This design was run with modified .lib files in place of the original ASAP7 PDK's. Gate delays, capacitances and power were changed (see the excerpt below), so these are not the results of the original ASAP7. The PDK's .lef, .gds and wire RC files are unchanged.

===== config.mk =====
export PLATFORM = asap7
export DESIGN_NAME = product_shift_reg
export DESIGN_NICKNAME = d
export VERILOG_FILES = /design/src/rtl/mult_pkg.sv /design/src/rtl/product_shift_reg_step_counter.sv /design/src/rtl/product_shift_reg.sv
export SDC_FILE = /design/constraint.sdc
export NUM_CORES = 1
export LEC_CHECK = 0
export BUFFER_PORTS_ARGS = -buffer_cell BUFx2_ASAP7_75t_R
export CORE_UTILIZATION = 52
export CORNER = TC
export CTS_CLUSTER_SIZE = 12
export DETAILED_ROUTE_END_ITERATION = 10
export GPL_TIMING_DRIVEN = 0
export PLACE_DENSITY = 0.9
export SKIP_CTS_REPAIR_TIMING = 1
export SYNTH_ARGS = -nofsm -noshare
export SYNTH_HDL_FRONTEND = slang
export SYNTH_SLANG_ARGS = --single-unit
export TC_NLDM_LIB_FILES = /design/modified/asap7sc7p5t_AO_RVT_TT_nldm_211120.lib /design/modified/asap7sc7p5t_INVBUF_RVT_TT_nldm_220122.lib /design/modified/asap7sc7p5t_OA_RVT_TT_nldm_211120.lib /design/modified/asap7sc7p5t_SIMPLE_RVT_TT_nldm_211120.lib /design/modified/asap7sc7p5t_SEQ_RVT_TT_nldm_220123.lib

===== constraint.sdc =====
# times in ps, capacitances in fF
create_clock -name clk -period 149 [get_ports clk]
set_clock_uncertainty 5 [all_clocks]
set_input_delay 7.45 -clock clk [delete_from_list [all_inputs] [get_ports clk]]
set_output_delay 7.45 -clock clk [all_outputs]
set_load 0.5 [all_outputs]

===== src/rtl/mult_pkg.sv =====
// Shared definitions for the sequential shift-add multiplier datapath and its control FSM.
package mult_pkg;

  // Default half width of the product register.
  localparam int MULT_W_DEFAULT = 8;

  // Width of the step counter at the default half width.
  // The counter must be able to hold the value W itself.
  localparam int STEP_W = $clog2(MULT_W_DEFAULT + 1);

  // Step count type, shared with the control FSM.
  typedef logic [STEP_W-1:0] step_t;

endpackage


===== src/rtl/product_shift_reg_step_counter.sv =====
// Saturating 0..W step counter with a registered done flag.
module step_counter #(
  parameter int W  = 8,
  parameter int CW = $clog2(W + 1)
) (
  input  logic          clk,
  input  logic          clear,
  input  logic          restart,
  input  logic          enable,
  output logic [CW-1:0] count,
  output logic          done
);

  // Count accepted steps. Once done is set, further enables are ignored,
  // so the count parks at W. done is set on the edge that moves count to W.
  always_ff @(posedge clk or posedge clear) begin
    if (clear) begin
      count <= '0;
      done  <= 1'b0;
    end else if (restart) begin
      count <= '0;
      done  <= 1'b0;
    end else if (enable && !done) begin
      count <= count + CW'(1);
      done  <= (count == CW'(W - 1));
    end
  end

endmodule


===== src/rtl/product_shift_reg.sv =====
// Double-wide product register for the shift-add multiplier: half loads,
// right shift with carry-in, combined add-and-shift, and step counting.
module product_shift_reg
  import mult_pkg::*;
#(
  parameter int W  = MULT_W_DEFAULT,
  parameter int CW = $clog2(W + 1)
) (
  input  logic            clk,
  input  logic            clear,
  input  logic [W-1:0]    inh,
  input  logic [W-1:0]    inl,
  input  logic            loadh,
  input  logic            loadl,
  input  logic            shift,
  input  logic            cin,
  output logic [2*W-1:0]  out,
  output logic            lsb,
  output logic [CW-1:0]   count,
  output logic            done
);

  logic [2*W-1:0] out_next;
  logic           accept;
  logic           step_en;

  // A shift is only accepted while the step budget is not exhausted.
  assign accept  = shift && !done;
  // loadl wins over everything, so a shift alongside it is not a step.
  assign step_en = accept && !loadl;
  assign lsb     = out[0];

  // Next-value mux for the product register, in priority order.
  always_comb begin
    out_next = out;
    if (loadl) begin
      out_next[W-1:0] = inl;
      if (loadh) begin
        out_next[2*W-1:W] = inh;
      end
    end else if (loadh && accept) begin
      // Adder sum lands in the high half while the register shifts right.
      out_next = {cin, inh, out[W-1:1]};
    end else if (loadh) begin
      out_next[2*W-1:W] = inh;
    end else if (accept) begin
      out_next = {cin, out[2*W-1:1]};
    end
  end

  // Product register state.
  always_ff @(posedge clk or posedge clear) begin
    if (clear) begin
      out <= '0;
    end else begin
      out <= out_next;
    end
  end

  step_counter #(
    .W  (W),
    .CW (CW)
  ) u_step_counter (
    .clk     (clk),
    .clear   (clear),
    .restart (loadl),
    .enable  (step_en),
    .count   (count),
    .done    (done)
  );

endmodule


===== asap7_excerpts/config.mk =====
# Excerpt of asap7/config.mk
# The design's config.mk overrides what is set with ?=.
export DONT_USE_CELLS          = *x1p*_ASAP7* *xp*_ASAP7*
export DONT_USE_CELLS          += SDF* ICG*
export MIN_ROUTING_LAYER       ?= M2
export MIN_CLK_ROUTING_LAYER   ?= M4
export MAX_ROUTING_LAYER       ?= M7

===== asap7_excerpts/tech.lef =====
# Excerpt of asap7/lef/asap7_tech_1x_201209.lef
LAYER M1
  TYPE ROUTING ;
  DIRECTION VERTICAL ;
  PITCH 0.036 ;
  WIDTH 0.018 ;
END M1
LAYER M2
  TYPE ROUTING ;
  DIRECTION HORIZONTAL ;
  WIDTH 0.018 ;
  PITCH 0.045 0.036 ;
END M2
LAYER M3
  TYPE ROUTING ;
  DIRECTION VERTICAL ;
  PITCH 0.036 ;
  WIDTH 0.018 ;
END M3
LAYER M4
  TYPE ROUTING ;
  DIRECTION HORIZONTAL ;
  PITCH 0.048 ;
  WIDTH 0.024 ;
END M4
LAYER M5
  TYPE ROUTING ;
  DIRECTION VERTICAL ;
  PITCH 0.048 ;
  WIDTH 0.024 ;
END M5
LAYER M6
  TYPE ROUTING ;
  DIRECTION HORIZONTAL ;
  PITCH 0.064 ;
  WIDTH 0.032 ;
END M6
LAYER M7
  TYPE ROUTING ;
  DIRECTION VERTICAL ;
  PITCH 0.064 ;
  WIDTH 0.032 ;
  TYPE ROUTING ;
  DIRECTION VERTICAL ;
END M7
# Excerpt of asap7/lef/asap7sc7p5t_28_R_1x_220121a.lef
SITE asap7sc7p5t
  CLASS CORE ;
  SIZE 0.054 BY 0.270 ;
END asap7sc7p5t

===== asap7_excerpts/setRC.tcl =====
# Excerpt of asap7/setRC.tcl
# kohm/um and fF/um, for estimates until the routed wires are extracted.
set_layer_rc -layer M2 -resistance 4.62311E-02 -capacitance 1.84542E-01
set_layer_rc -layer M3 -resistance 3.63251E-02 -capacitance 1.53955E-01
set_layer_rc -layer M4 -resistance 2.03083E-02 -capacitance 1.89434E-01
set_layer_rc -layer M5 -resistance 1.93005E-02 -capacitance 1.71593E-01
set_layer_rc -layer M6 -resistance 1.18619E-02 -capacitance 1.76146E-01
set_layer_rc -layer M7 -resistance 1.25311E-02 -capacitance 1.47030E-01
set_wire_rc -signal -resistance 3.23151E-02 -capacitance 1.73323E-01
set_wire_rc -clock -resistance 5.13971E-02 -capacitance 1.44549E-01

===== asap7_excerpts/modified/cells.lib =====
/* modified .lib (not the original values) */
/* Excerpt of the modified library that the flow read. Cells: for some kinds of gate, the type with
   the most instances after synthesis of the first run. Some cells of the worst setup path after
   synthesis of the first run are included. Delay tables are given for some arcs of that path, cut
   to the rows and columns near its slews and loads. Of an arc's conditions, only those that set its
   delay on the path are kept. Further tables are examples, with their first few index points only.
   Units and nominal conditions, the same in each file, are given once. Everything else is left out.
   */
/* /design/modified/asap7sc7p5t_AO_RVT_TT_nldm_211120.lib (modified) */
library (asap7sc7p5t_AO_RVT_TT_nldm_211120) {
  delay_model : table_lookup;
  capacitive_load_unit (1,ff);
  leakage_power_unit : "1pW";
  time_unit : "1ps";
  voltage_unit : "1V";
  nom_voltage : 0.7;
  lu_table_template (delay_template_7x7_x1) {
    variable_1 : input_net_transition;
    variable_2 : total_output_net_capacitance;
  }
  cell (AO21x1_ASAP7_75t_R) {
    area : 0.08748;
    leakage_power () {
      value : 155.306;
    }
    pin (Y) {
      direction : output;
      function : "(A1 * A2) + (B)";
    }
    pin (A1) {
      direction : input;
      capacitance : 0.578266;
    }
    pin (A2) {
      direction : input;
      capacitance : 0.592821;
    }
    pin (B) {
      direction : input;
      capacitance : 0.593566;
    }
  }
  cell (AO221x1_ASAP7_75t_R) {
    area : 0.1458;
    pin (Y) {
      direction : output;
      function : "(A1 * A2) + (B1 * B2) + (C)";
      timing () {
        related_pin : "B2";
        timing_sense : positive_unate;
        timing_type : combinational;
        when : "(A1 * !A2 * B1 * !C)";
        cell_fall (delay_template_7x7_x1) {
          index_1 ("10, 20");
          index_2 ("0.72, 1.44, 2.88");
          values ( \
            "21.8328, 24.5655, 29.0892", \
            "24.0004, 26.7374, 31.2605" \
          );
        }
      }
    }
    pin (A1) {
      direction : input;
      capacitance : 0.490786;
    }
    pin (A2) {
      direction : input;
      capacitance : 0.45511;
    }
    pin (B1) {
      direction : input;
      capacitance : 0.538549;
    }
    pin (B2) {
      direction : input;
      capacitance : 0.504352;
    }
    pin (C) {
      direction : input;
      capacitance : 0.500924;
    }
  }
}
/* /design/modified/asap7sc7p5t_INVBUF_RVT_TT_nldm_220122.lib (modified) */
library (asap7sc7p5t_INVBUF_RVT_TT_nldm_211120) {
  lu_table_template (delay_template_7x7_x1) {
    variable_1 : input_net_transition;
    variable_2 : total_output_net_capacitance;
  }
  power_lut_template (power_template_7x7_x1) {
    variable_1 : input_transition_time;
    variable_2 : total_output_net_capacitance;
  }
  cell (BUFx2_ASAP7_75t_R) {
    area : 0.0729;
    leakage_power () {
      value : 200.546;
    }
    pin (Y) {
      direction : output;
      function : "A";
      timing () {
        related_pin : "A";
        timing_sense : positive_unate;
        timing_type : combinational;
        cell_rise (delay_template_7x7_x1) {
          index_1 ("5, 10, 20");
          index_2 ("1.44, 2.88");
          values ( \
            "12.6829, 15.1661", \
            "14.0143, 16.4452", \
            "16.4337, 18.8811" \
          );
        }
      }
    }
    pin (A) {
      direction : input;
      capacitance : 0.598392;
    }
  }
  cell (INVx1_ASAP7_75t_R) {
    area : 0.04374;
    leakage_power () {
      value : 35.2996;
    }
    pin (Y) {
      direction : output;
      function : "!A";
      timing () {
        related_pin : "A";
        timing_sense : negative_unate;
        timing_type : combinational;
        cell_rise (delay_template_7x7_x1) {
          index_1 ("5, 10, 20");
          index_2 ("0.72, 1.44, 2.88");
          values ( \
            "3.72986, 5.31428, 8.41077", \
            "4.69765, 6.27259, 9.34897", \
            "6.26033, 8.24504, 11.4289" \
          );
        }
      }
      internal_power () {
        related_pin : "A";
        rise_power (power_template_7x7_x1) {
          index_1 ("5, 10");
          index_2 ("0.72, 1.44, 2.88");
          values ( \
            "0.106987, 0.109786, 0.111677", \
            "0.102289, 0.104929, 0.105738" \
          );
        }
      }
    }
    pin (A) {
      direction : input;
      capacitance : 0.477345;
    }
  }
}
/* /design/modified/asap7sc7p5t_OA_RVT_TT_nldm_211120.lib (modified) */
library (asap7sc7p5t_OA_RVT_TT_nldm_211120) {
  lu_table_template (delay_template_7x7_x1) {
    variable_1 : input_net_transition;
    variable_2 : total_output_net_capacitance;
  }
  power_lut_template (power_template_7x7_x1) {
    variable_1 : input_transition_time;
    variable_2 : total_output_net_capacitance;
  }
  cell (OA211x2_ASAP7_75t_R) {
    area : 0.11664;
    leakage_power () {
      value : 133.095;
    }
    pin (Y) {
      direction : output;
      function : "(A1 * B * C) + (A2 * B * C)";
      timing () {
        related_pin : "C";
        timing_sense : positive_unate;
        timing_type : combinational;
        when : "(A1 * A2 * B)";
        cell_fall (delay_template_7x7_x1) {
          index_1 ("5, 10");
          index_2 ("1.44, 2.88");
          values ( \
            "30.3448, 33.6698", \
            "31.6913, 35.0356" \
          );
        }
      }
      internal_power () {
        related_pin : "C";
        when : "(!A1 * A2 * B)";
        rise_power (power_template_7x7_x1) {
          index_1 ("5, 10, 20");
          index_2 ("1.44, 2.88");
          values ( \
            "0.11312, 0.116835", \
            "0.111935, 0.115734", \
            "0.111091, 0.114599" \
          );
        }
      }
    }
    pin (A1) {
      direction : input;
      capacitance : 0.375831;
    }
    pin (A2) {
      direction : input;
      capacitance : 0.398019;
    }
    pin (B) {
      direction : input;
      capacitance : 0.303235;
    }
    pin (C) {
      direction : input;
      capacitance : 0.31143;
    }
  }
}
/* /design/modified/asap7sc7p5t_SIMPLE_RVT_TT_nldm_211120.lib (modified) */
library (asap7sc7p5t_SIMPLE_RVT_TT_nldm_211120) {
  lu_table_template (delay_template_7x7_x1) {
    variable_1 : input_net_transition;
    variable_2 : total_output_net_capacitance;
  }
  cell (AND3x1_ASAP7_75t_R) {
    area : 0.08748;
    leakage_power () {
      value : 129.98;
    }
    pin (Y) {
      direction : output;
      function : "(A * B * C)";
    }
    pin (A) {
      direction : input;
      capacitance : 0.607448;
    }
    pin (B) {
      direction : input;
      capacitance : 0.569605;
    }
    pin (C) {
      direction : input;
      capacitance : 0.568859;
    }
  }
  cell (AND3x4_ASAP7_75t_R) {
    area : 0.20412;
    pin (Y) {
      direction : output;
      function : "(A * B * C)";
      timing () {
        related_pin : "A";
        timing_sense : positive_unate;
        timing_type : combinational;
        cell_fall (delay_template_7x7_x1) {
          index_1 ("20, 40, 80");
          index_2 ("2.88, 5.76");
          values ( \
            "26.1938, 29.307", \
            "32.6173, 35.7167", \
            "42.2591, 45.638" \
          );
        }
      }
    }
    pin (A) {
      direction : input;
      capacitance : 1.02476;
    }
    pin (B) {
      direction : input;
      capacitance : 0.981428;
    }
    pin (C) {
      direction : input;
      capacitance : 1.01433;
    }
  }
  cell (NAND2x1_ASAP7_75t_R) {
    area : 0.08748;
    leakage_power () {
      value : 95.7973;
    }
    pin (Y) {
      direction : output;
      function : "(!A) + (!B)";
      timing () {
        related_pin : "A";
        timing_sense : negative_unate;
        timing_type : combinational;
        cell_rise (delay_template_7x7_x1) {
          index_1 ("5, 10");
          index_2 ("0.72, 1.44");
          values ( \
            "7.26397, 9.33891", \
            "8.46475, 10.6078" \
          );
        }
      }
    }
    pin (A) {
      direction : input;
      capacitance : 0.851557;
    }
    pin (B) {
      direction : input;
      capacitance : 0.851685;
    }
  }
  cell (NOR2x1_ASAP7_75t_R) {
    area : 0.08748;
    leakage_power () {
      value : 54.9821;
    }
    pin (Y) {
      direction : output;
      function : "(!A * !B)";
      timing () {
        related_pin : "A";
        timing_sense : negative_unate;
        timing_type : combinational;
        cell_rise (delay_template_7x7_x1) {
          index_1 ("5, 10, 20");
          index_2 ("0.72, 1.44, 2.88");
          values ( \
            "9.11622, 11.872, 17.301", \
            "10.5931, 13.3707, 18.8279", \
            "12.938, 16.0287, 21.5152" \
          );
        }
      }
    }
    pin (A) {
      direction : input;
      capacitance : 0.881197;
    }
    pin (B) {
      direction : input;
      capacitance : 0.895118;
    }
  }
  cell (OR3x1_ASAP7_75t_R) {
    area : 0.08748;
    leakage_power () {
      value : 81.9928;
    }
    pin (Y) {
      direction : output;
      function : "(A) + (B) + (C)";
      timing () {
        related_pin : "A";
        timing_sense : positive_unate;
        timing_type : combinational;
        cell_fall (delay_template_7x7_x1) {
          index_1 ("5, 10, 20");
          index_2 ("0.72, 1.44");
          values ( \
            "16.4773, 18.7779", \
            "17.1428, 19.444", \
            "18.9798, 21.2755" \
          );
        }
      }
    }
    pin (A) {
      direction : input;
      capacitance : 0.496868;
    }
    pin (B) {
      direction : input;
      capacitance : 0.464572;
    }
    pin (C) {
      direction : input;
      capacitance : 0.464812;
    }
  }
  cell (TIEHIx1_ASAP7_75t_R) {
    area : 0.04374;
    leakage_power () {
      value : 1.02589;
    }
    pin (H) {
      direction : output;
      function : "1";
    }
  }
}
/* /design/modified/asap7sc7p5t_SEQ_RVT_TT_nldm_220123.lib (modified) */
library (asap7sc7p5t_SEQ_RVT_TT_nldm_220123) {
  lu_table_template (delay_template_7x7) {
    variable_1 : input_net_transition;
    variable_2 : total_output_net_capacitance;
  }
  power_lut_template (passive_power_template_7x1) {
    variable_1 : input_transition_time;
  }
  cell (DFFASRHQNx1_ASAP7_75t_R) {
    area : 0.37908;
    leakage_power () {
      value : 346.266;
    }
    pin (QN) {
      direction : output;
      function : "IQN";
      timing () {
        related_pin : "CLK";
        timing_sense : non_unate;
        timing_type : rising_edge;
        cell_fall (delay_template_7x7) {
          index_1 ("5, 10");
          index_2 ("2.88, 5.76");
          values ( \
            "38.9853, 46.7743", \
            "39.9883, 47.7772" \
          );
        }
      }
    }
    pin (CLK) {
      direction : input;
      capacitance : 0.361061;
      internal_power () {
        when : "(!D * !RESETN * !SETN * !QN)";
        rise_power (passive_power_template_7x1) {
          index_1 ("5, 10, 20");
          values ( \
            "0.18691, 0.184876, 0.18146" \
          );
        }
      }
    }
    pin (D) {
      direction : input;
      capacitance : 0.43811;
    }
    pin (RESETN) {
      direction : input;
      capacitance : 0.577036;
    }
    pin (SETN) {
      direction : input;
      capacitance : 0.841971;
    }
    ff (IQN,IQNN) {
      clear : "!SETN";
      clocked_on : "CLK";
      next_state : "!D";
      preset : "!RESETN";
    }
  }
}

(results with the modified .lib)
The excerpt's cells in the synthesized netlist of the first run
{ "synth_cells_by_type": {"columns": ["cell_type", "count", "total_area_um2"], "rows": [
  ["INVx1", 23, 1.006],
  ["DFFASRHQNx1", 21, 7.961],
  ["OA211x2", 13, 1.516],
  ["AO21x1", 11, 0.962],
  ["NOR2x1", 11, 0.962],
  ["AND3x1", 8, 0.700],
  ["NAND2x1", 8, 0.700],
  ["OR3x1", 7, 0.612],
  ["AO221x1", 5, 0.729],
  ["BUFx2", 5, 0.364],
  ["AND3x4", 1, 0.204],
  ["TIEHIx1", 1, 0.044],
  ["other types (12)", 22, 2.362],
  ["all cells", 136, 18.123]
]} }

Worst setup path after synthesis of the first run, arc by arc
Ideal clock, no wire load.
{ "synth_path_start": {"path_type": "register to register", "launch_clock_arrival_ps": 0.0} }
{ "synth_arcs": {"columns": ["cell_type", "pins", "edges", "in_slew_ps", "fanout", "load_fF", "cell_delay_ps"], "rows": [
  ["DFFASRHQNx1", "CLK->QN", "rise->fall", 0.0, 3, 3.09, 38.6],
  ["AND3x4", "A->Y", "fall->fall", 22.9, 8, 4.52, 28.9],
  ["AO221x1", "B2->Y", "fall->fall", 13.5, 1, 0.30, 21.0],
  ["OA211x2", "C->Y", "fall->fall", 7.2, 1, 0.50, 28.7],
  ["OR3x1", "A->Y", "fall->fall", 10.1, 1, 0.44, 16.3]
]} }
{ "synth_path_end": {"arrival_time_ps": 133.5, "t_required_ps": 139.5, "setup_slack_ps": 6.0} }

(results with the modified .lib)
==> results of run 1 <==
-- synth_stat cells (all sizes together) --
library cell  number
AND2               4
OR2                2
INV               24
AND3               9
DFFASRHQN         21
OAI21              2
AO21              11
OA211             13
NAND2              9
AO32               2
NOR2              11
BUF                8
AO221              5
OR3                7
OR4                3
AO222              1
OA21               3
TIEHI              1
-- registers in the layout, indices dropped and copies added (netlist names) --
register              cells
out                      16
u_step_counter.count      4
u_step_counter.done       1
-- power by group --
group | switching, uW | total (uW) | internal, uW
registers | 10.9 | 114 | 103
logic | 52.5 | 102 | 50.0
clock network | 44.7 | 61.8 | 17.1
-- path summary, 6_finish.rpt --
check	to	startpoint	slack (ps)
hold reg to reg	out[13]	out[13]	41
hold / removal	out[8]	clear	1
setup / recovery	out[11]	u_step_counter.done	-3
max in group asynchronous	out[11]	clear	120
setup reg to reg	out[11]	u_step_counter.done	-3
min in group clk	out[8]	inh[0]	2
-- per-layer routing --
layer / share of wire (%) / routed length (um) / GRT usage (%) / up-vias
M6: 0 / 0 / 0 / 0
M3: 48 / 195 / 16.4 / 144
M5: 6.2 / 25 / 3.57 / 0
M2: 31 / 126 / 16.2 / 813
M1: - / - / - / 612
M7: 0 / 0 / 0 / -
M4: 14 / 56 / 3.17 / 30
-- area by class of cell --
cell class | instances | area [um2] | share of cell area [%]
Buffer | 8 | 0.714 | 2.86
Clock buffer | 3 | 0.219 | 0.877
Clock inverter | 1 | 0.0437 | 0.175
Inverter | 24 | 1.09 | 4.38
Multi-Input combinational cell | 82 | 8.31 | 33.3
Sequential cell | 21 | 7.96 | 31.9
Tap cell | 42 | 1.22 | 4.91
Tie cell | 21 | 0.919 | 3.68
Timing Repair Buffer | 61 | 4.46 | 17.9
-- per-stage QoR --
stage,hold slack [ps],total power (uW),utilization [%],instances
finish,1.28,278,75.4,263
global route,1.23,289,75.4,263
CTS,-16.7,272,71.4,245
detailed placement,21.1,212,70.6,241
global placement,21.1,209,70.6,241
floorplan,9.04,176,-,156
-- critical path: stages, from the launching register on --
cell and delay, ps:
DFFASRHQNx1 44, AND3x4 31, AO221x1 23, OA211x2 30, OR3x1 18
-- logic make-up after synthesis --
logic type	share of synthesized area, %
compound gates	22.9
buf+inv	9.98
other cells	0.241
flops	43.9
simple gates	22.9
-- cells in the final DEF, fill, tap and decap left out, types with 2 or more instances in the layout --
cell type / instances
OR2x2: 2
DFFASRHQNx1: 21
OA21x2: 3
BUFx3: 2
AO221x1: 5
OR4x1: 3
OAI21x1: 2
NAND2x1: 8
AND2x2: 4
OR3x1: 7
BUFx2: 68
NOR2x1: 11
OA211x2: 13
AO32x1: 2
AND3x1: 8
TIEHIx1: 21
AO21x1: 11
INVx1: 24
==> impl_metrics.env, run 1 <==
export IMPL_area_delta_synth_final_pct=37.7
export IMPL_ctsRootBufferMaster="BUFx2"
export IMPL_violations="negative setup slack"
export IMPL_drt_pre_antenna_iters=3
export IMPL_wl_um=404
export IMPL_dp_hpwl_um=300
export IMPL_path_class="register to register"
export IMPL_run_status="complete, but fails checks"
export IMPL_grt_max_degree=22
export IMPL_setup_ws_ps=-3.20
export IMPL_cts_tree="built"
export IMPL_min_period_over_period_pct=102
export IMPL_max_slew_worst_pin_slew_ps=79.7
export IMPL_period_needed_ps=152
export IMPL_syn_avg_cell_area_um2=0.133
export IMPL_synth_top_area_share_pct=43.9
export IMPL_fin_area_um2=24.9
export IMPL_place_ws_ps=-2.00
export IMPL_avgViaCountPerCell=6.08
export IMPL_report_final_slew_viol_count=0
export IMPL_die_area_um2=62.5
export IMPL_n_fill_cell=164
export IMPL_worstSetupStartpointType="register"
export IMPL_critPathMaxFanout=8
export IMPL_fp_dieH_um=7.90
export IMPL_grt_use_total_pct=8.00
export IMPL_rows=21
export IMPL_vias=1599
export IMPL_syn_area_um2=18.1
export IMPL_max_cap_violations=0
export IMPL_routabilityCongestion=0.506
export IMPL_cts_buffer_depth=2
export IMPL_crit_path_end_kind="register"
export IMPL_start_util_pct=54.8
export IMPL_die_w_um=7.90
export IMPL_dr_first_iter_drc_count=34
export IMPL_cts_made_buffers=3
export IMPL_io_buffers=43
export IMPL_place_area_um2=23.4
export IMPL_clock_sinks=21
export IMPL_crit_required_ps=176
export IMPL_fin_setup_tns_ps=-7.72
export IMPL_yosysWarnings=1
export IMPL_insertion_delay_ps=34
export IMPL_coreArea_um2=33.1
export IMPL_drc_errors=0
export IMPL_grt_ovfl_total=0
export IMPL_clk_pin_slew_worst_paths_ps=23
export IMPL_rsz0062_at_grt="yes"
export IMPL_synth_largest_area_cell="DFFASRHQNx1"
export IMPL_crit_arrival_ps=180
export IMPL_reg2regPathDepth=4
export IMPL_powerDensity_nw_per_um2=11200
export IMPL_grt_pass1_vias=1514
export IMPL_max_freq_ghz=6.57
export IMPL_synthDistinctLibCells=24
export IMPL_n_antenna_cell=0
export IMPL_ant_nets=0
export IMPL_nNetsFinal=244
export IMPL_grt_first_pass_wirelength_um=629
export IMPL_yosysSeqAreaShare_pct=43.9
export IMPL_drive_above_1_share_pct=44.3
export IMPL_ioPinCount=44
export IMPL_p_leak_uw=0.0195
export IMPL_synth_seq_cells=21
export IMPL_hold_class="input pin to async pin"
export IMPL_hold_viol_final=0
export IMPL_slew_headroom_pct=75.1
export IMPL_syn_inst=136
export IMPL_htreeDepth=1
export IMPL_setup_viol=5
export IMPL_synth_area_leaders="DFFASRHQNx1 (44%), OA211x2 (8.4%), INVx1 (5.6%)"
export IMPL_ir_drop_uv=7460
export IMPL_wire_per_inst_um=1.54
(Power assumes the default switching activity.)
==> inputs of run 2 (changes only) <==
--- a/config.mk
+++ b/config.mk
@@ -14,4 +14,5 @@
 export PLACE_DENSITY = 0.9
 export SKIP_CTS_REPAIR_TIMING = 1
+export SKIP_LAST_GASP = 1
 export SYNTH_ARGS = -nofsm -noshare
 export SYNTH_HDL_FRONTEND = slang
==> constraint.sdc (replaced) <==
# times in ps, capacitances in fF
create_clock -name clk -period 149 [get_ports clk]
set_clock_uncertainty 5 [all_clocks]
set_input_delay 29.8 -clock clk [delete_from_list [all_inputs] [get_ports clk]]
set_output_delay 29.8 -clock clk [all_outputs]
set_load 0.5 [all_outputs]
(results with the modified .lib)
==> run 2 against run 1 <==
The flow still finishes with violations (negative setup slack). Sequential power barely moved. Combinational power fell by 6%. Register-to-register slack barely moved. Final cell count fell by 6.5%. Clock power rose by 1%. Maximum frequency barely moved. Clock-buffer cell count did not move. Critical path type unchanged. Largest power group unchanged. Highest routed layer unchanged.
==> impl_metrics.env, run 2 (synthesis gave the netlist of run 1 again) <==
export IMPL_run_status="complete, but fails checks"
export IMPL_violations="negative setup slack"
export IMPL_cts_buffer_depth=2
export IMPL_top_register="out"
export IMPL_crit_required_ps=177
export IMPL_avgViaCountPerCell=6.09
export IMPL_ff_latch_area_um2=7.96
export IMPL_ioPinCount=44
export IMPL_r2r_slack_ps=-3
export IMPL_final_common_cell="BUFx2"
export IMPL_die_w_um=7.90
export IMPL_clk_pin_slew_worst_paths_ps=24
export IMPL_rsz0062_at_grt="yes"
export IMPL_worstSetupStartpointType="register"
export IMPL_max_freq_ghz=6.57
export IMPL_fin_util_pct=71.7
export IMPL_nNetsFinal=227
export IMPL_ant_nets=0
export IMPL_largest_registers="out: 16 flops, u_step_counter.count: 4 flops, u_step_counter.done: 1 flops"
export IMPL_cp_depth=4
export IMPL_grt_max_degree=22
export IMPL_vias=1498
export IMPL_fin_area_um2=23.7
export IMPL_n_antenna_cell=0
export IMPL_crit_path_end_kind="register"
export IMPL_coreArea_um2=33.1
export IMPL_reg2regPathDepth=4
export IMPL_htreeDepth=1
export IMPL_path_class="register to register"
export IMPL_drive_above_1_share_pct=39.7
export IMPL_place_area_um2=23.4
export IMPL_min_period_over_period_pct=102
export IMPL_critical_path_cell_chain="AND3x4 -> AO221x1 -> OA211x2 -> OR3x1"
export IMPL_clock_sinks=21
export IMPL_cpPeakStageDelay_ps=44
export IMPL_setup_ws_ps=-3.30
export IMPL_rows=21
export IMPL_max_cap_violations=0
export IMPL_multiInputGateArea_um2=8.31
export IMPL_hold_viol_final=0
export IMPL_wl_um=388
export IMPL_slew_headroom_pct=75.1
export IMPL_routabilityCongestion=0.506
export IMPL_layout_cells_most_common_list="BUFx2 (51), INVx1 (24), DFFASRHQNx1 (21), TIEHIx1 (21), OA211x2 (13)"
export IMPL_wire_per_inst_um=1.58
export IMPL_insertion_delay_ps=34
export IMPL_powerDensity_nw_per_um2=11500
export IMPL_p_leak_uw=0.0178
export IMPL_cts_made_buffers=3
export IMPL_endpoint="out[11]"
export IMPL_area_delta_synth_final_pct=30.8
export IMPL_period_needed_ps=152
export IMPL_crit_buf_inv=0
export IMPL_r2r_end="out[11]"
export IMPL_cpMaxStageDelayCell="DFFASRHQNx1"
export IMPL_fp_dieH_um=7.90
export IMPL_report_final_slew_viol_count=0
export IMPL_max_slew_worst_pin_slew_ps=79.6
export IMPL_crit_arrival_ps=180
export IMPL_grt_pass1_vias=1514
export IMPL_dp_hpwl_um=300
export IMPL_largest_reg_flops=16
export IMPL_hold_class="input pin to register"
export IMPL_grt_ovfl_total=0
export IMPL_critPathMaxFanout=8
export IMPL_path_delay_family="compound AO/OA/AOI/OAI gates"
export IMPL_ir_drop_uv=7240
export IMPL_start_util_pct=54.8
export IMPL_setup_viol=5
export IMPL_die_area_um2=62.5
export IMPL_grt_use_total_pct=8.00
export IMPL_io_buffers=43
export IMPL_grt_first_pass_wirelength_um=629
export IMPL_dr_first_iter_drc_count=44
export IMPL_cts_tree="built"
export IMPL_r2r_start="u_step_counter.done"
export IMPL_ctsRootBufferMaster="BUFx2"
export IMPL_crit_start="u_step_counter.done"
export IMPL_n_fill_cell=174
export IMPL_drc_errors=0
export IMPL_drt_pre_antenna_iters=4
==> run 2: changes by cell type in the layout (fill, tap and decap cells not counted), sizes merged <==
| cell | before | now |
|---|---|---|
| BUF | 72 | 55 |
==> run 2: report_power, final <==
group          internal, uW  switching [uW]
Combinational          45.7            50.4
Clock                  17.1            45.5
Sequential              103            10.9
Total                   166             107
==> run 2: cell type report <==
class	count	area share, %
multi-input cells	82	35.1
flip-flops and latches	21	33.6
repair buffers	44	13.6
well taps	42	5.17
inverters	24	4.61
tie cells	21	3.87
plain buffers	8	3.01
clock buffers	3	0.923
clock inverters	1	0.185
==> run 2: how the worst min path moves through the flow <==
| stage | startpoint | endpoint | slack [ps] | depth (start not counted) |
|---|---|---|---|---|
| after global placement | out[13] | out[13] | 40 | 2 |
| after CTS | inl[5] | out[5] | 6 | 2 |
| after detailed placement | out[13] | out[13] | 41 | 2 |
| after global routing | inl[3] | out[3] | 5 | 2 |
| final | inl[5] | out[5] | 5 | 2 |
| after floorplan | inl[0] | out[0] | 31 | 1 |
==> run 2: metal layers <==
layer / vias up / routed length [um] / track usage [%] / share of wire [%]
M1: 578 / - / - / -
M4: 31 / 50 / 3.17 / 13
M6: 0 / 0 / 0 / 0
M5: 0 / 27 / 3.57 / 7.0
M7: - / 0 / 0 / 0
M2: 766 / 121 / 16.2 / 31
M3: 123 / 188 / 16.4 / 48
==> run 2: stage by stage <==
stage	hold slack (ps)	total power, uW	instances	setup TNS [ps]	setup WS (ps)
global placement	40.2	209	241	-20.0	-6.14
floorplan	31.4	176	156	0	6.03
global route	4.99	282	246	-20.5	-5.76
finish	4.96	273	246	-8.00	-3.30
detailed placement	40.9	212	241	-27.3	-6.09
CTS	5.68	272	245	-7.61	-2.99
==> inputs of run 3 (changes only) <==
--- a/config.mk
+++ b/config.mk
@@ -6,5 +6,5 @@
 export NUM_CORES = 1
 export LEC_CHECK = 0
-export BUFFER_PORTS_ARGS = -buffer_cell BUFx2_ASAP7_75t_R
+export BUFFER_PORTS_ARGS = -buffer_cell BUFx4_ASAP7_75t_R
 export CORE_UTILIZATION = 52
 export CORNER = TC
==> constraint.sdc (replaced) <==
# times in ps, capacitances in fF
create_clock -name clk -period 149 [get_ports clk]
set_clock_uncertainty 5 [all_clocks]
set_input_delay 14.9 -clock clk [delete_from_list [all_inputs] [get_ports clk]]
set_output_delay 14.9 -clock clk [all_outputs]
set_load 0.5 [all_outputs]
(results with the modified .lib)
==> run 3 against run 2 <==
The flow still finishes with violations (negative setup slack). Highest routed layer unchanged. Setup slack gained 1.3 ps. Critical path depth stayed put. Clock-buffer cell count grew 1. Design area increased by 9.2%. Routed wire length increased by 5.7%. Via count increased by 2.5%. Final cell count rose by 4.5%. Die area unchanged. Total power grew 9.3%. Worst hold slack got worse by 2.9 ps. Maximum frequency up 0.86%. Largest power group unchanged. Sequential share of layout area down 2.8 points.
==> impl_metrics.env, run 3 (synthesis gave the netlist of run 1 again) <==
export IMPL_wl_m4_um=42
export IMPL_worstSetupStartpointType="register"
export IMPL_run_status="complete, but fails checks"
export IMPL_cts_buffer_depth=2
export IMPL_powerDensity_nw_per_um2=11500
export IMPL_largest_registers="out: 16 flops, u_step_counter.count: 4 flops, u_step_counter.done: 1 flops"
export IMPL_grt_first_pass_wirelength_um=640
export IMPL_n_fill_cell=163
export IMPL_violations="negative setup slack"
export IMPL_place_ws_ps=-4.07
export IMPL_crit_arrival_ps=178
export IMPL_drt_pre_antenna_iters=3
export IMPL_die_w_um=7.90
export IMPL_cts_tree="built"
export IMPL_hold_viol_final=0
export IMPL_r2r_end="out[11]"
export IMPL_die_area_um2=62.5
export IMPL_htreeDepth=1
export IMPL_n_antenna_cell=0
export IMPL_r2r_slack_ps=-2
export IMPL_setup_ws_ps=-2.00
export IMPL_path_class="register to register"
export IMPL_nNetsFinal=238
export IMPL_min_period_over_period_pct=101
export IMPL_final_common_cell="BUFx4"
export IMPL_dr_first_iter_drc_count=44
export IMPL_max_slew_worst_pin_slew_ps=83.2
export IMPL_p_leak_uw=0.0228
export IMPL_grt_pass1_vias=1534
export IMPL_ctsRootBufferMaster="BUFx2"
export IMPL_crit_path_end_kind="register"
export IMPL_ant_nets=0
export IMPL_max_freq_ghz=6.62
export IMPL_io_buffers=43
export IMPL_coreArea_um2=33.1
export IMPL_setup_viol=5
export IMPL_wirelength_m2_um=134
export IMPL_fp_dieH_um=7.90
export IMPL_crit_buf_inv=0
export IMPL_rsz0062_at_grt="yes"
export IMPL_report_final_slew_viol_count=0
export IMPL_avgViaCountPerCell=5.97
export IMPL_place_area_um2=24.6
export IMPL_grt_ovfl_total=0
export IMPL_rows=21
export IMPL_slew_headroom_pct=74.0
export IMPL_wire_per_inst_um=1.60
export IMPL_vias=1535
export IMPL_drive_above_1_share_pct=43.3
export IMPL_max_cap_violations=0
export IMPL_cts_made_buffers=3
export IMPL_routabilityCongestion=0.490
export IMPL_cpPeakStageDelay_ps=44
export IMPL_wl_um=410
export IMPL_fin_area_um2=25.9
export IMPL_r2r_start="u_step_counter.done"
export IMPL_cpMaxStageDelayCell="DFFASRHQNx1"
export IMPL_top_register="out"
export IMPL_hold_class="input pin to async pin"
export IMPL_dp_hpwl_um=303
export IMPL_clk_pin_slew_worst_paths_ps=23
export IMPL_ioPinCount=44
export IMPL_largest_reg_flops=16
export IMPL_start_util_pct=54.8
export IMPL_critPathMaxFanout=8
export IMPL_area_delta_synth_final_pct=42.9
export IMPL_layout_cells_most_common_list="BUFx4 (43), INVx1 (23), DFFASRHQNx1 (21), TIEHIx1 (21), BUFx2 (15)"
export IMPL_path_delay_family="compound AO/OA/AOI/OAI gates"
export IMPL_period_needed_ps=151
export IMPL_grt_max_degree=22
export IMPL_worst_hold_slack_ps=2.07
export IMPL_ir_drop_uv=8220
export IMPL_crit_required_ps=176
export IMPL_clock_sinks=21
export IMPL_critical_path_cell_chain="AND3x4 -> AO221x1 -> OA211x2 -> OR3x1"
export IMPL_grt_use_total_pct=7.99
export IMPL_insertion_delay_ps=33
export IMPL_drc_errors=0
export IMPL_reg2regPathDepth=4
export IMPL_wl_m3_um=205
-- run 3: worst max path at each step --
stage	start	slack (ps)	endpoint	cells past startpoint
floorplan	u_step_counter.done	6	out[8]	4
finish	u_step_counter.done	-2	out[11]	4
global route	u_step_counter.done	-4	out[11]	4
global placement	u_step_counter.done	-2	out[12]	5
detailed placement	u_step_counter.done	-4	out[12]	5
CTS	u_step_counter.done	-5	out[12]	5
-- run 3: cell type report --
| cell class | count | area, um2 | area share, % |
|---|---|---|---|
| tie | 21 | 0.919 | 3.55 |
| multi-input combinational | 82 | 8.31 | 32.1 |
| inverter | 24 | 1.09 | 4.22 |
| buffer | 8 | 0.714 | 2.76 |
| sequential | 21 | 7.96 | 30.7 |
| timing repair buffer | 55 | 5.34 | 20.6 |
| tap | 42 | 1.22 | 4.73 |
| clock buffer | 4 | 0.335 | 1.30 |
-- run 3: power by group --
part           switching, uW  internal (uW)  leakage [uW]
logic                   51.9           61.6        0.0180
registers               11.3            103       0.00432
clock network           44.8           25.2      0.000501
-- run 3: stage by stage --
| stage | power [uW] | instances | setup TNS [ps] | util, % |
|---|---|---|---|---|
| after global placement | 222 | 241 | -3.63 | 74.4 |
| final | 298 | 257 | -7.07 | 78.3 |
| after detailed placement | 224 | 241 | -6.75 | 74.4 |
| after global routing | 312 | 257 | -15.8 | 78.3 |
| after CTS | 294 | 245 | -8.45 | 75.4 |
| after floorplan | 176 | 156 | 0 | - |
-- run 3: layer usage --
metal,GRT usage [%],share of wire [%]
M5,3.07,6.6
M7,0,0
M3,16.7,50
M6,0,0
M4,2.75,10
M2,16.6,33
